===== src/rtl/dmem_arb_pkg.sv =====
// ----------------------------------------------------------------------------
// dmem_arb_pkg
// Shared types and encodings for the data-memory arbiter.
//   DATA_W      default data/address width used by the pipeline
//   arb_state_e arbitration FSM states (ARB, LOCK_E)
//   WR_*        memory write-control encodings (WR_NONE = no write)
//   RD_*        memory read-control encodings
//   OWNER_*     which requester owns the memory in the current cycle
// ----------------------------------------------------------------------------
package dmem_arb_pkg;

    localparam int DATA_W = 32;

    typedef enum logic {
        ARB    = 1'b0,
        LOCK_E = 1'b1
    } arb_state_e;

    localparam logic [2:0] WR_SW   = 3'b000;
    localparam logic [2:0] WR_SB   = 3'b001;
    localparam logic [2:0] WR_SH   = 3'b010;
    localparam logic [2:0] WR_NONE = 3'b011;

    localparam logic [2:0] RD_LB  = 3'b000;
    localparam logic [2:0] RD_LH  = 3'b001;
    localparam logic [2:0] RD_LW  = 3'b010;
    localparam logic [2:0] RD_LBU = 3'b100;
    localparam logic [2:0] RD_LHU = 3'b101;

    localparam logic [1:0] OWNER_C  = 2'd0;
    localparam logic [1:0] OWNER_E  = 2'd1;
    localparam logic [1:0] NO_OWNER = 2'd2;

endpackage


===== src/rtl/dmem_arb_resp.sv =====
// ----------------------------------------------------------------------------
// dmem_arb_resp
// Per-requester response stage: captures the memory read data on the cycle
// the requester is granted and raises rvalid for exactly one cycle after.
//   clk, rst_n  clock, asynchronous active-low reset
//   gnt_i       this requester won the memory this cycle
//   rdata_i     combinational memory read data
//   rvalid_o    one-cycle response pulse
//   rdata_o     registered read data (holds between grants)
// ----------------------------------------------------------------------------
module dmem_arb_resp #(
    parameter int WIDTH = 32
) (
    input  logic             clk,
    input  logic             rst_n,
    input  logic             gnt_i,
    input  logic [WIDTH-1:0] rdata_i,
    output logic             rvalid_o,
    output logic [WIDTH-1:0] rdata_o
);

    logic             rvalid_q;
    logic [WIDTH-1:0] rdata_q;

    // Data only loads on a grant so the value of the last response stays
    // visible until this requester is served again.
    always_ff @(posedge clk or negedge rst_n) begin
        if (!rst_n) begin
            rvalid_q <= 1'b0;
            rdata_q  <= '0;
        end else begin
            rvalid_q <= gnt_i;
            if (gnt_i) begin
                rdata_q <= rdata_i;
            end
        end
    end

    assign rvalid_o = rvalid_q;
    assign rdata_o  = rdata_q;

endmodule


===== src/rtl/dmem_arbiter.sv =====
// ----------------------------------------------------------------------------
// dmem_arbiter
// Shares a single-port data memory between the core (port C, fixed priority)
// and an external loader/debug port (port E). E is protected from starvation
// by a wait counter and can lock the memory for multi-beat bursts.
//   clk, rst_n                 clock, asynchronous active-low reset
//   c_* / e_*                  requester ports: req, addr, wdata, wr_ctrl,
//                              rd_ctrl in; gnt, rvalid, rdata out
//   c_stall                    core request refused this cycle
//   e_lock                     E keeps ownership after being granted
//   m_addr, m_wdata,
//   m_wr_ctrl, m_rd_ctrl       memory controls of the winning requester
//   m_rdata                    combinational memory read data
// Optional build macro DMEM_ARB_PERF_EN adds perf_clr (in) and saturating
// counters perf_c_stall_cnt / perf_e_wait_cnt (out).
// ----------------------------------------------------------------------------
module dmem_arbiter
    import dmem_arb_pkg::*;
#(
    parameter int WIDTH    = DATA_W,
    parameter int MAX_WAIT = 4,
    parameter int CNT_W    = 4
) (
    input  logic             clk,
    input  logic             rst_n,
    input  logic             c_req,
    input  logic [WIDTH-1:0] c_addr,
    input  logic [WIDTH-1:0] c_wdata,
    input  logic [2:0]       c_wr_ctrl,
    input  logic [2:0]       c_rd_ctrl,
    output logic             c_gnt,
    output logic             c_stall,
    output logic             c_rvalid,
    output logic [WIDTH-1:0] c_rdata,
    input  logic             e_req,
    input  logic [WIDTH-1:0] e_addr,
    input  logic [WIDTH-1:0] e_wdata,
    input  logic [2:0]       e_wr_ctrl,
    input  logic [2:0]       e_rd_ctrl,
    input  logic             e_lock,
    output logic             e_gnt,
    output logic             e_rvalid,
    output logic [WIDTH-1:0] e_rdata,
    output logic [WIDTH-1:0] m_addr,
    output logic [WIDTH-1:0] m_wdata,
    output logic [2:0]       m_wr_ctrl,
    output logic [2:0]       m_rd_ctrl,
    input  logic [WIDTH-1:0] m_rdata
`ifdef DMEM_ARB_PERF_EN
    ,
    input  logic             perf_clr,
    output logic [CNT_W-1:0] perf_c_stall_cnt,
    output logic [CNT_W-1:0] perf_e_wait_cnt
`endif
);

    localparam logic [CNT_W-1:0] MAX_WAIT_C = CNT_W'(MAX_WAIT);

    arb_state_e       state_q;
    logic [CNT_W-1:0] waitCnt_q, waitCnt_d;
    logic [1:0]       owner;

    // Pick the single winner. Grants are forced low during reset so nothing
    // reaches the memory while rst_n is asserted.
    always_comb begin
        owner = NO_OWNER;
        if (!rst_n) begin
            owner = NO_OWNER;
        end else if (state_q == LOCK_E) begin
            if (e_req) owner = OWNER_E;
        end else if (e_req && (waitCnt_q == MAX_WAIT_C)) begin
            owner = OWNER_E;
        end else if (c_req) begin
            owner = OWNER_C;
        end else if (e_req) begin
            owner = OWNER_E;
        end
    end

    assign c_gnt   = (owner == OWNER_C);
    assign e_gnt   = (owner == OWNER_E);
    assign c_stall = c_req & ~c_gnt;

    // Only the winner's controls reach the memory; idle defaults to a
    // harmless word read of address 0 with writes disabled.
    always_comb begin
        m_addr    = '0;
        m_wdata   = '0;
        m_wr_ctrl = WR_NONE;
        m_rd_ctrl = RD_LW;
        if (owner == OWNER_C) begin
            m_addr    = c_addr;
            m_wdata   = c_wdata;
            m_wr_ctrl = c_wr_ctrl;
            m_rd_ctrl = c_rd_ctrl;
        end else if (owner == OWNER_E) begin
            m_addr    = e_addr;
            m_wdata   = e_wdata;
            m_wr_ctrl = e_wr_ctrl;
            m_rd_ctrl = e_rd_ctrl;
        end
    end

    // Starvation counter: counts refused E cycles up to MAX_WAIT, and resets
    // as soon as E is served or withdraws its request.
    always_comb begin
        waitCnt_d = '0;
        if (e_req && !e_gnt) begin
            waitCnt_d = (waitCnt_q == MAX_WAIT_C) ? waitCnt_q : waitCnt_q + 1'b1;
        end
    end

    // Lock FSM: the cycle in which e_lock drops still arbitrates as LOCK_E,
    // the release only takes effect on the following cycle.
    always_ff @(posedge clk or negedge rst_n) begin
        if (!rst_n) begin
            state_q   <= ARB;
            waitCnt_q <= '0;
        end else begin
            waitCnt_q <= waitCnt_d;
            case (state_q)
                ARB:     if (e_gnt && e_lock) state_q <= LOCK_E;
                LOCK_E:  if (!e_lock)         state_q <= ARB;
                default: state_q <= ARB;
            endcase
        end
    end

    dmem_arb_resp #(.WIDTH(WIDTH)) u_resp_c (
        .clk      (clk),
        .rst_n    (rst_n),
        .gnt_i    (c_gnt),
        .rdata_i  (m_rdata),
        .rvalid_o (c_rvalid),
        .rdata_o  (c_rdata)
    );

    dmem_arb_resp #(.WIDTH(WIDTH)) u_resp_e (
        .clk      (clk),
        .rst_n    (rst_n),
        .gnt_i    (e_gnt),
        .rdata_i  (m_rdata),
        .rvalid_o (e_rvalid),
        .rdata_o  (e_rdata)
    );

`ifdef DMEM_ARB_PERF_EN
    logic [CNT_W-1:0] perfCStall_q;
    logic [CNT_W-1:0] perfEWait_q;

    // Saturating performance counters with a synchronous clear.
    always_ff @(posedge clk or negedge rst_n) begin
        if (!rst_n) begin
            perfCStall_q <= '0;
            perfEWait_q  <= '0;
        end else if (perf_clr) begin
            perfCStall_q <= '0;
            perfEWait_q  <= '0;
        end else begin
            if (c_stall && (perfCStall_q != '1)) perfCStall_q <= perfCStall_q + 1'b1;
            if (e_req && !e_gnt && (perfEWait_q != '1)) perfEWait_q <= perfEWait_q + 1'b1;
        end
    end

    assign perf_c_stall_cnt = perfCStall_q;
    assign perf_e_wait_cnt  = perfEWait_q;
`endif

endmodule


===== config.mk =====
export PLATFORM = ihp-sg13g2
export DESIGN_NAME = dmem_arbiter
export DESIGN_NICKNAME = d
export VERILOG_FILES = /design/src/rtl/dmem_arb_pkg.sv /design/src/rtl/dmem_arb_resp.sv /design/src/rtl/dmem_arbiter.sv
export SDC_FILE = /design/constraint.sdc
export NUM_CORES = 1
export LEC_CHECK = 0
export BUFFER_PORTS_ARGS = -buffer_cell sg13g2_buf_2
export CORE_UTILIZATION = 40
export CTS_CLUSTER_SIZE = 7
export DETAILED_ROUTE_END_ITERATION = 7
export MAX_ROUTING_LAYER = Metal4
export PLACE_DENSITY = 0.78
export SLEW_MARGIN = 20
export SYNTH_ARGS = -nofsm -noshare
export SYNTH_HDL_FRONTEND = slang
export SYNTH_HIERARCHICAL = 1
export SYNTH_SLANG_ARGS = --single-unit

===== constraint.sdc =====
create_clock -name clk -period 1.1 [get_ports clk]
set_input_delay 0.275 -clock clk [delete_from_list [all_inputs] [get_ports clk]]
set_output_delay 0.275 -clock clk [all_outputs]
set_load 0.05 [all_outputs]

* Yosys cells after proc, flatten, opt, wreduce, memory -nomap -nowiden
Cells that the tools add are included.
** Word-level totals
- Register bits :: 71
- Input port bits :: 177
- Output and inout bits :: 139
- Logic and storage cells :: 36
** Cells by class
- Add/subtract/negate cells :: 1
- Equality and inequality tests :: 3
- Mux-type cells :: 18
- Bitwise logic cells :: 3
- Reductions and logical operators :: 5
** Operators with widths (count)
- $mux W32 :: 4
- $mux W3 :: 4
- $mux W2 :: 5
- $mux W4 :: 2
- $add A4 B1 Y4 const B :: 1
- $eq A4 B3 Y1 const B :: 1
- $logic_and A1 B1 Y1 :: 3
- $eq A2 B1 Y1 const B :: 1
- $logic_not A2 Y1 :: 1
- $mux W1 :: 2
- $ne A2 B2 Y1 const B :: 1
- $not A1 Y1 :: 2
- $pmux W1 S2 :: 1
- $and A1 B1 Y1 :: 1
- $logic_not A1 Y1 :: 1

* Longest topological paths before layout
Gate-level depths: netlist (run 1).
- Depth after elaboration :: 9
- Gate-level depth with buffers :: 8
- Gate-level depth less buffers :: 5

* Hierarchy
Netlist (run 1), hierarchy kept.
** By module, submodules not included
- dmem_arb_resp :: instances 2, cells each 69, area each 2382.3 µm², sequential area each 1616.6 µm²
- dmem_arbiter :: instances 1, cells each 265, area each 2850.3 µm², sequential area each 244.9 µm²

* Worst setup path after synthesis (run 1)
No wires, ideal clock.
- Path kind :: input port to output port
- From :: input rst_n
- To :: output m_rd_ctrl[1]
- Data arrival time :: 1.248 ns
- Data required time :: 0.825 ns
- Path slack :: -0.423 ns
- Stages on the path :: 6
- Path buffers :: 2
- Cells stage by stage :: and2_1 buf_2 buf_2 nand2b_1 inv_1 a22oi_1
** On the way
- Cells in the longest elaborated chain, start to end :: 4
- Elaborated cells on any way between the ends :: 5
- Those cells by class :: 1 x eq/ne; 3 x mux; 1 x reduce/logical
** Ends and longest elaborated chain
- from (decl) :: line dmem_arbiter.sv:25 : input logic rst_n,
- $mux W2 :: line dmem_arbiter.sv:67 : if (!rst_n) begin
- $eq A2 B1 Y1
- via e_gnt :: line dmem_arbiter.sv:41 : output logic e_gnt,
- $mux W3 :: line dmem_arbiter.sv:96 : end else if (owner == OWNER_E) begin
- $mux W3 :: line dmem_arbiter.sv:91 : if (owner == OWNER_C) begin
- to (decl) :: line dmem_arbiter.sv:47 : output logic [2:0] m_rd_ctrl,
The timed path passes the listed nets, and every way through them passes these cells.

* Worst setup path in the final report (run 1)
- From :: register state_q
- To :: output m_addr[0]
** On the way
- Cells in the longest elaborated chain, start to end :: 5
- Elaborated cells on any way between the ends :: 6
- Those cells by class :: 1 x eq/ne; 4 x mux; 1 x reduce/logical
** Ends and longest elaborated chain
- from (decl) :: line dmem_arbiter.sv:59 : arb_state_e state_q;
- from (signal assigned) :: line dmem_arbiter.sv:117 : state_q <= ARB;
- from (signal assigned) :: line dmem_arbiter.sv:122 : ARB: if (e_gnt && e_lock) state_q <= LOCK_E;
- from (signal assigned) :: line dmem_arbiter.sv:123 : LOCK_E: if (!e_lock) state_q <= ARB;
- $mux W2 * :: line dmem_arbiter.sv:69 : end else if (state_q == LOCK_E) begin
- $mux W2 * :: line dmem_arbiter.sv:67
- $eq A2 B1 Y1 :: line dmem_arbiter.sv:96
- $mux W32 :: line dmem_arbiter.sv:96
- $mux W32 * :: line dmem_arbiter.sv:91
- to (decl) :: line dmem_arbiter.sv:44 : output logic [WIDTH-1:0] m_addr,
Mark *: on every way between the ends. The rest lies on a longest branch, timed or not.

==> results of run 1 <==
## final cells by class
class	count	area [sq um]
clock buffers	17	391.9
clock inverters	9	48.99
fillers	741	5244
inverters	11	74.39
multi-input cells	290	3446
flip-flops and latches	71	3484
repair buffers	413	5993
## flip-flops by register name, summed over array words and instances (netlist names)
signal and count:
u_resp_e/rvalid_o 1, u_resp_c/rdata_o 32, waitCnt_q 4, u_resp_c/rvalid_o 1
state_q 1, u_resp_e/rdata_o 32
## layout by cell type, fill, tap and decap left out, types with 2 or more instances in the layout
master	instances
nand2_1	68
nor2_2	19
buf_8	106
nor2b_2	2
a21oi_1	3
buf_2	250
a21o_2	60
dfrbpq_2	3
nor2_1	50
mux2_1	60
mux2_2	4
buf_4	7
a21o_1	8
inv_1	18
buf_1	40
buf_16	27
a22oi_1	3
dfrbpq_1	68
## report_power, final
| group | internal (mW) | total [mW] | switching, mW |
|---|---|---|---|
| sequential | 4.04 | 4.20 | 0.163 |
| combinational | 1.40 | 3.11 | 1.71 |
| clock | 1.12 | 1.82 | 0.705 |
| total | 6.55 | 9.13 | 2.58 |
## worst max-delay path: stages, from the launching register on
cell	delay (ns)
dfrbpq_1	0.17
nand2b_1	0.10
a21oi_2	0.13
buf_4	0.17
buf_1	0.12
nor2_2	0.05
a21o_2	0.14
buf_8	0.09
## kinds of logic after synthesis
kind of cell / synth area share
AND/OR/NAND/NOR: 0.1451
AO/OA/AOI/OAI: 0.1244
flip-flops: 0.4568
multiplexers: 0.1534
buffers and inverters: 0.1165
XOR/XNOR: 0.003812
## routing by layer
metal,track usage,wire (um)
Metal5,-,0
Metal3,0.1767,11580
Metal4,0.007192,1266
Metal2,0.2787,13680
## per-stage QoR
stage          utilization  area (sq um)  worst slack (ns)  cells
5_1_grt             0.7193         13440           -0.5487    811
3_5_place_dp        0.5808         10850           -0.3005    770
6_report            0.7193         13440           -0.4697    811
2_1_floorplan            -          7949           -0.2025    403
4_1_cts             0.6885         12860           -0.4829    811
3_3_place_gp        0.5808         10850           -0.2685    770
## how the worst min path moves through the flow
stage / start / depth (start not counted) / to / slack (ns)
finish: e_lock / 3 / state_q$_DFF_PN0_ / 0.09
global route: e_lock / 3 / state_q$_DFF_PN0_ / 0.07
CTS: e_lock / 3 / state_q$_DFF_PN0_ / 0.09
detailed placement: u_resp_e/rdata_o[0]$_DFFE_PN0P_ / 1 / u_resp_e/rdata_o[0]$_DFFE_PN0P_ / 0.31
global placement: u_resp_e/rdata_o[20]$_DFFE_PN0P_ / 1 / u_resp_e/rdata_o[20]$_DFFE_PN0P_ / 0.31
floorplan: state_q$_DFF_PN0_ / 2 / state_q$_DFF_PN0_ / 0.27
## timing repair
item                                    in CTS  in global routing
hold endpoints to repair                     0                  0
setup buffers                               15                  6
resized for setup                          189                 50
endpoints found under the setup margin     134                133
pin swaps                                   15                 29
hold buffers                                 0                  0
==> results.tsv, run 1 <==
metric	value	unit
yosys.area.top_type	dfrbpq_1	
fin_crit_sh	1.427	
rsz0062_at_grt	true	
hold_path_class	in2reg	
cts_tree	done	
setup_tns	-38.82	ns
worstPathMaxFanout	8	
numPortBuffers	315	
grt_pass1_vias	4755	
core	18680	sq um
status	complete, but fails checks	
fin_skew	0.003559	ns
yosys_register_bits	71	
grt_usage	0.1563	
violations	fanout limit, setup timing	
drc	0	
vdd_drop_max	9.518	mV
clockRootBuffer	buf_4	
end_kind	output pin	
post_drt_via_cell_ratio	5.619	
routabilityCongestion	0.8131	
max_cap_violations	0	
finalHoldViolCount	0	
antenna_found_initial	0	
whs	0.09380	ns
reg2reg_depth	12	
post-synth-top-count-cell	dfrbpq_1	
cts_num_sinks	71	
fmaxAchievable	637.1	MHz
drt_iter0_markers	303	
slew_violations	0	
syn_inst	403	
grt_pass1_wl	37740	um
synth_cell_types	25	
grt_max_degree	17	
die_w	173.0	um
grt-ovfl-total	0	
die-area	29920	sq um
critPathLaunch	state_q$_DFF_PN0_	
ios	316	
ys.flop_type	dfrbpq_1	
clkLatencyLatePin	0.33	ns
start_kind	flop	
yosys_warnings	5	
taps	0	
leakage	514.8	nW
reg2reg_from	waitCnt_q[2]$_DFFE_PN0P_	
num_vias	4557	
routed_wire_length_per_instance	32.72	um
diodes	0	
synthTopCellsByCount	dfrbpq_1, a21o_1, nand2_1, nor2_1, mux2_1	
setup_ws	-0.4697	ns
drv_fanout	1	
wl	26530	um
fin_nets	981	
die_y	173.0	um
clkTransAtPathRegs	0.03	ns
ant_nets	0	
synth_area_leaders	dfrbpq_1, mux2_1, a21o_1	
yosysTopAreaCellShare	0.4568	
start_util	0.4076	
period_needed	1.570	ns
placementRows	36	
htreeDepth	4	
critPathKind	reg2out	
synth.avg_cell_area	18.90	sq um
required	0.82	ns
reg2reg_to	state_q$_DFF_PN0_	
endpoint	m_addr[0]	
drive_gt1_frac	0.5968	
place_hpwl	20030	um
total_power	9.132	mW
reg2reg_slack	-0.19	ns
synthesis.nets	580	
setup_viol	138	
worstMarginPinSlew	0.2328	ns
cts_buffers	17	
arrival	1.29	ns
synthToLayoutAreaGrowth	76.46	%
power_density	679.6	nW/um^2
cts_buffer_depth	2	
drtPass1Iterations	4	
synth-seq-area-share	0.4568	
netlist_area	7615	sq um
slew_headroom	0.9071	
(Power assumes the default switching activity.)
==> run 2, diff against run 1 <==
Settings changed: REMOVE_ABC_BUFFERS from default to 1.
==> results.tsv, run 2 (synthesized netlist as in run 1, its figures left out) <==
metric	value	unit
diodes	0	
reg2reg_from	waitCnt_q[3]$_DFFE_PN0P_	
violations	fanout limit, setup timing	
setup_ws	-0.5169	ns
worst_path_most_repeated_cell	buf_8	
start_kind	flop	
wl_metal3	16290	um
rsz0062_at_grt	true	
fillers	678	
holdBufCountCts	0	
arrival	1.34	ns
htreeDepth	4	
cts_num_sinks	71	
die-area	29920	sq um
hold_path_class	in2reg	
critPathTopFamily	buffers and inverters	
reg2reg_slack	-0.25	ns
num_vias	4860	
period_needed	1.617	ns
slew_violations	0	
clkTransAtPathRegs	0.03	ns
hold_depth	3	
detailedPlace.worstSlack	-0.3945	ns
fin_skew	0.003714	ns
start_util	0.4076	
grt_pass1_vias	5214	
drc	0	
ant_nets	0	
post_drt_via_cell_ratio	5.870	
end_kind	output pin	
clkLatencyLatePin	0.33	ns
clockRootBuffer	buf_4	
dr_wl_metal4	2023	um
hold_path_end	state_q$_DFF_PN0_	
grt_max_degree	17	
wl	31670	um
cts_buffers	17	
grt_usage	0.1860	
synthToLayoutAreaGrowth	78.94	%
slowest_stage	and4_2	
worstPathMaxFanout	7	
slew_headroom	0.9062	
reg2reg_depth	12	
drive_gt1_frac	0.5411	
vdd_drop_max	14.02	mV
whs	0.1000	ns
cts_tree	done	
numPortBuffers	315	
drv_fanout	1	
grt_pass1_wl	44140	um
layout_common_cells	buf_2, buf_8, nand2_1, a21o_1, dfrbpq_1	
metal2_length	13350	um
crit_chain	inv_2 -> nand4_1 -> and4_2 -> buf_8 -> buf_2 -> a21o_1 -> buf_8	
setup_viol	137	
grt-ovfl-total	0	
required	0.82	ns
leakage	518.8	nW
worstMarginPinSlew	0.2352	ns
reg2reg_to	u_resp_e/rdata_o[31]$_DFFE_PN0P_	
max_cap_violations	0	
finalHoldViolCount	0	
taps	0	
drtPass1Iterations	5	
routed_wire_length_per_instance	38.25	um
fin_nets	998	
power_density	679.9	nW/um^2
cp_num_buf_inv	4	
placementRows	36	
final_common_cell	buf_2	
antenna_found_initial	0	
max_stage_delay	0.25	ns
fin_crit_sh	1.470	
die_w	173.0	um
ios	316	
place_hpwl	21350	um
hp-start	e_lock	
critPathLaunch	waitCnt_q[0]$_DFFE_PN0P_	
routabilityCongestion	0.8965	
core	18680	sq um
die_y	173.0	um
fmaxAchievable	618.5	MHz
drt_iter0_markers	370	
final_util	0.7294	
status	complete, but fails checks	
cts_buffer_depth	2	
critPathKind	reg2out	
==> run 2: changes by cell type in the layout (fill, tap and decap cells not counted), moves of 3 or more <==
| cell | delta |
|---|---|
| a21o_2 | -60 |
| buf_4 | -5 |
| nor2_2 | +7 |
| buf_2 | +6 |
| a21o_1 | +60 |
| buf_16 | -3 |
| nor2_1 | -7 |
| buf_8 | +18 |
==> run 2: area by class of cell <==
type | count | area [sq um] | share of cell area
clock buffer | 17 | 391.9 | 0.02876
clock inverter | 9 | 48.99 | 0.003595
inverter | 11 | 67.13 | 0.004927
multi-input combinational | 290 | 3362 | 0.2467
sequential | 71 | 3485 | 0.2558
timing repair buffer | 430 | 6271 | 0.4602
==> run 2: power by group <==
group	internal (mW)	switching, mW
Clock	1.12	0.727
Combinational	1.42	1.80
Sequential	4.04	0.159
Total	6.58	2.69
==> run 2: worst max-delay path by stage <==
| stage | end | slack, ns | depth (start not counted) |
|---|---|---|---|
| 6_report | m_addr[6] | -0.52 | 7 |
| 5_1_grt | m_addr[6] | -0.60 | 7 |
| 2_1_floorplan | m_rd_ctrl[1] | -1.58 | 5 |
| 4_1_cts | m_wdata[21] | -0.51 | 7 |
| 3_5_place_dp | m_addr[0] | -0.39 | 7 |
| 3_3_place_gp | m_addr[1] | -0.35 | 7 |
==> run 2: timing repair <==
action	4_1_cts	5_1_grt
setup buffers	11	12
pin swaps	63	18
endpoints found under the setup margin	144	138
gates resized for setup	237	66
==> run 2: through the flow <==
stage	cell area, sq um	total power, mW	instances	setup TNS (ns)
after floorplan	6788	5.745	372	-170.16
after global placement	10570	6.711	782	-40.44
after detailed placement	10570	6.759	782	-45.65
after CTS	13000	9.064	817	-39.93
after global routing	13630	9.521	828	-54.17
final	13630	9.265	828	-43.68
==> run 2: worst reg2reg max path: stages, from the launching register on <==
cell,delay (ns)
dfrbpq_2,0.19
nor2_2,0.07
buf_2,0.09
a21oi_2,0.06
buf_8,0.09
nand2b_2,0.13
inv_4,0.07
buf_8,0.08
buf_8,0.06
buf_16,0.07
buf_16,0.08
buf_16,0.08
mux2_2,0.17
==> run 2: metal layers <==
metal,vias up,track usage,part of all wire
Metal1,2245,-,-
Metal2,2298,0.2902,0.42
Metal3,317,0.2454,0.51
Metal4,0,0.003746,0.064
Metal5,-,-,0
==> run 3, diff against run 2 <==
Settings changed: CORE_UTILIZATION 40 to 45, PLACE_DENSITY 0.78 to 0.94, SKIP_CTS_REPAIR_TIMING from default to 1.
Clock period 1.1 ns to 1.6 ns, I/O delays scaled along.
==> results.tsv, run 3 (synthesized netlist as in run 1, its figures left out) <==
metric	value	unit
start_kind	flop	
post-place-cells	772	
fin_crit_sh	1.092	
num_vias	4695	
drive_gt1_frac	0.5000	
antenna_found_initial	0	
hold_path_class	in2reg	
post_drt_via_cell_ratio	5.825	
place_hpwl	21050	um
worstPathMaxFanout	8	
whs	0.2098	ns
slew_violations	0	
htreeDepth	4	
period_needed	1.747	ns
setup_tns	-6.171	ns
fillers	591	
hp-start	e_lock	
finalHoldViolCount	0	
ant_nets	0	
grt-ovfl-total	0	
pwr-share-seq	0.469	
critPathLaunch	waitCnt_q[1]$_DFFE_PN0P_	
power_frac_comb	0.328	
rsz0062_at_grt	true	
routed_wire_length_per_instance	36.57	um
grt_pass1_wl	33980	um
arrival	1.35	ns
cts_num_sinks	71	
clkLatencyLatePin	0.33	ns
taps	0	
status	complete, but fails checks	
dr_wl_metal4	1264	um
drv_fanout	1	
setup_ws	-0.1466	ns
leakage	433.6	nW
placementRows	34	
final_cells	806	
slew_headroom	0.9051	
routabilityCongestion	0.9147	
cts_buffer_depth	2	
max_cap_violations	0	
worstMarginPinSlew	0.2380	ns
final_common_cell	buf_2	
cts_buffers	17	
clkPwrFrac	0.203	
ios	316	
vdd_drop_max	7.556	mV
clkTransAtPathRegs	0.03	ns
end_kind	output pin	
setup_viol	72	
violations	fanout limit, setup timing	
clockRootBuffer	buf_4	
wl	29480	um
synthToLayoutAreaGrowth	62.38	%
drtPass1Iterations	4	
fmaxAchievable	572.5	MHz
die-area	27250	sq um
drt_iter0_markers	272	
reg2reg_from	waitCnt_q[1]$_DFFE_PN0P_	
start_util	0.4572	
power_density	499.0	nW/um^2
grt_usage	0.1612	
p_sw	1.796	mW
core	16660	sq um
numPortBuffers	315	
fin_skew	0.002644	ns
multi_input_area	3284	sq um
critPathKind	reg2out	
grt_max_degree	17	
diodes	0	
seq_area	3485	sq um
die_w	165.1	um
required	1.20	ns
die_y	165.1	um
layout_common_cells	buf_2, buf_8, nand2_1, a21o_1, dfrbpq_1	
fin_nets	976	
grt_pass1_vias	4446	
wl_metal3	15080	um
drc	0	
metal2_length	13130	um
cts_tree	done	
internal_power	4.374	mW
p_sw_frac	0.2911	
## run 3: critical path: stages, from the launching register on
cell,delay [ns]
dfrbpq_2,0.20
nor2_2,0.07
buf_1,0.09
a21oi_2,0.09
buf_8,0.12
buf_8,0.09
nor2_1,0.12
a21o_1,0.14
buf_8,0.10
## run 3: routing by layer
layer | share of wire | global-route usage | vias up
Metal2 | 0.45 | 0.2453 | 2267
Metal4 | 0.043 | 0.004060 | 0
Metal1 | - | - | 2198
Metal3 | 0.51 | 0.2177 | 230
Metal5 | 0 | - | -
## run 3: per-stage QoR
step,area (sq um),total power [mW],util,setup WS (ns)
final,12370,6.171,0.7424,-0.1466
after global routing,12370,6.353,0.7424,-0.2232
after CTS,11180,5.934,0.6711,-0.2598
after detailed placement,10740,4.686,0.6447,-0.04058
after global placement,10740,4.637,0.6447,-0.02616
after floorplan,6788,3.949,-,-1.329
## run 3: layout make-up
cell class	count	share of cell area
repair buffers	408	0.4116
inverters	11	0.005282
clock inverters	9	0.003962
multi-input cells	290	0.2656
clock buffers	17	0.03169
flip-flops and latches	71	0.2819
## run 3: power groups by stage
stage	logic (mW)	clock network (mW)	registers (mW)
after floorplan	0.557	0	3.39
after global placement	1.75	0	2.89
after detailed placement	1.78	0	2.91
after CTS	1.79	1.26	2.89
after global routing	2.09	1.34	2.92
final	2.03	1.25	2.89
## run 3: final timing paths
kind	slack [ns]	end	cells past startpoint
worst min-delay path	0.21	state_q$_DFF_PN0_	3
worst max-delay path	-0.15	m_addr[1]	8
min in group asynchronous	0.34	state_q$_DFF_PN0_	2
max in group asynchronous	0.44	u_resp_c/rdata_o[1]$_DFFE_PN0P_	5
worst min register to register	0.30	state_q$_DFF_PN0_	2
worst max register to register	0.23	u_resp_e/rdata_o[3]$_DFFE_PN0P_	10
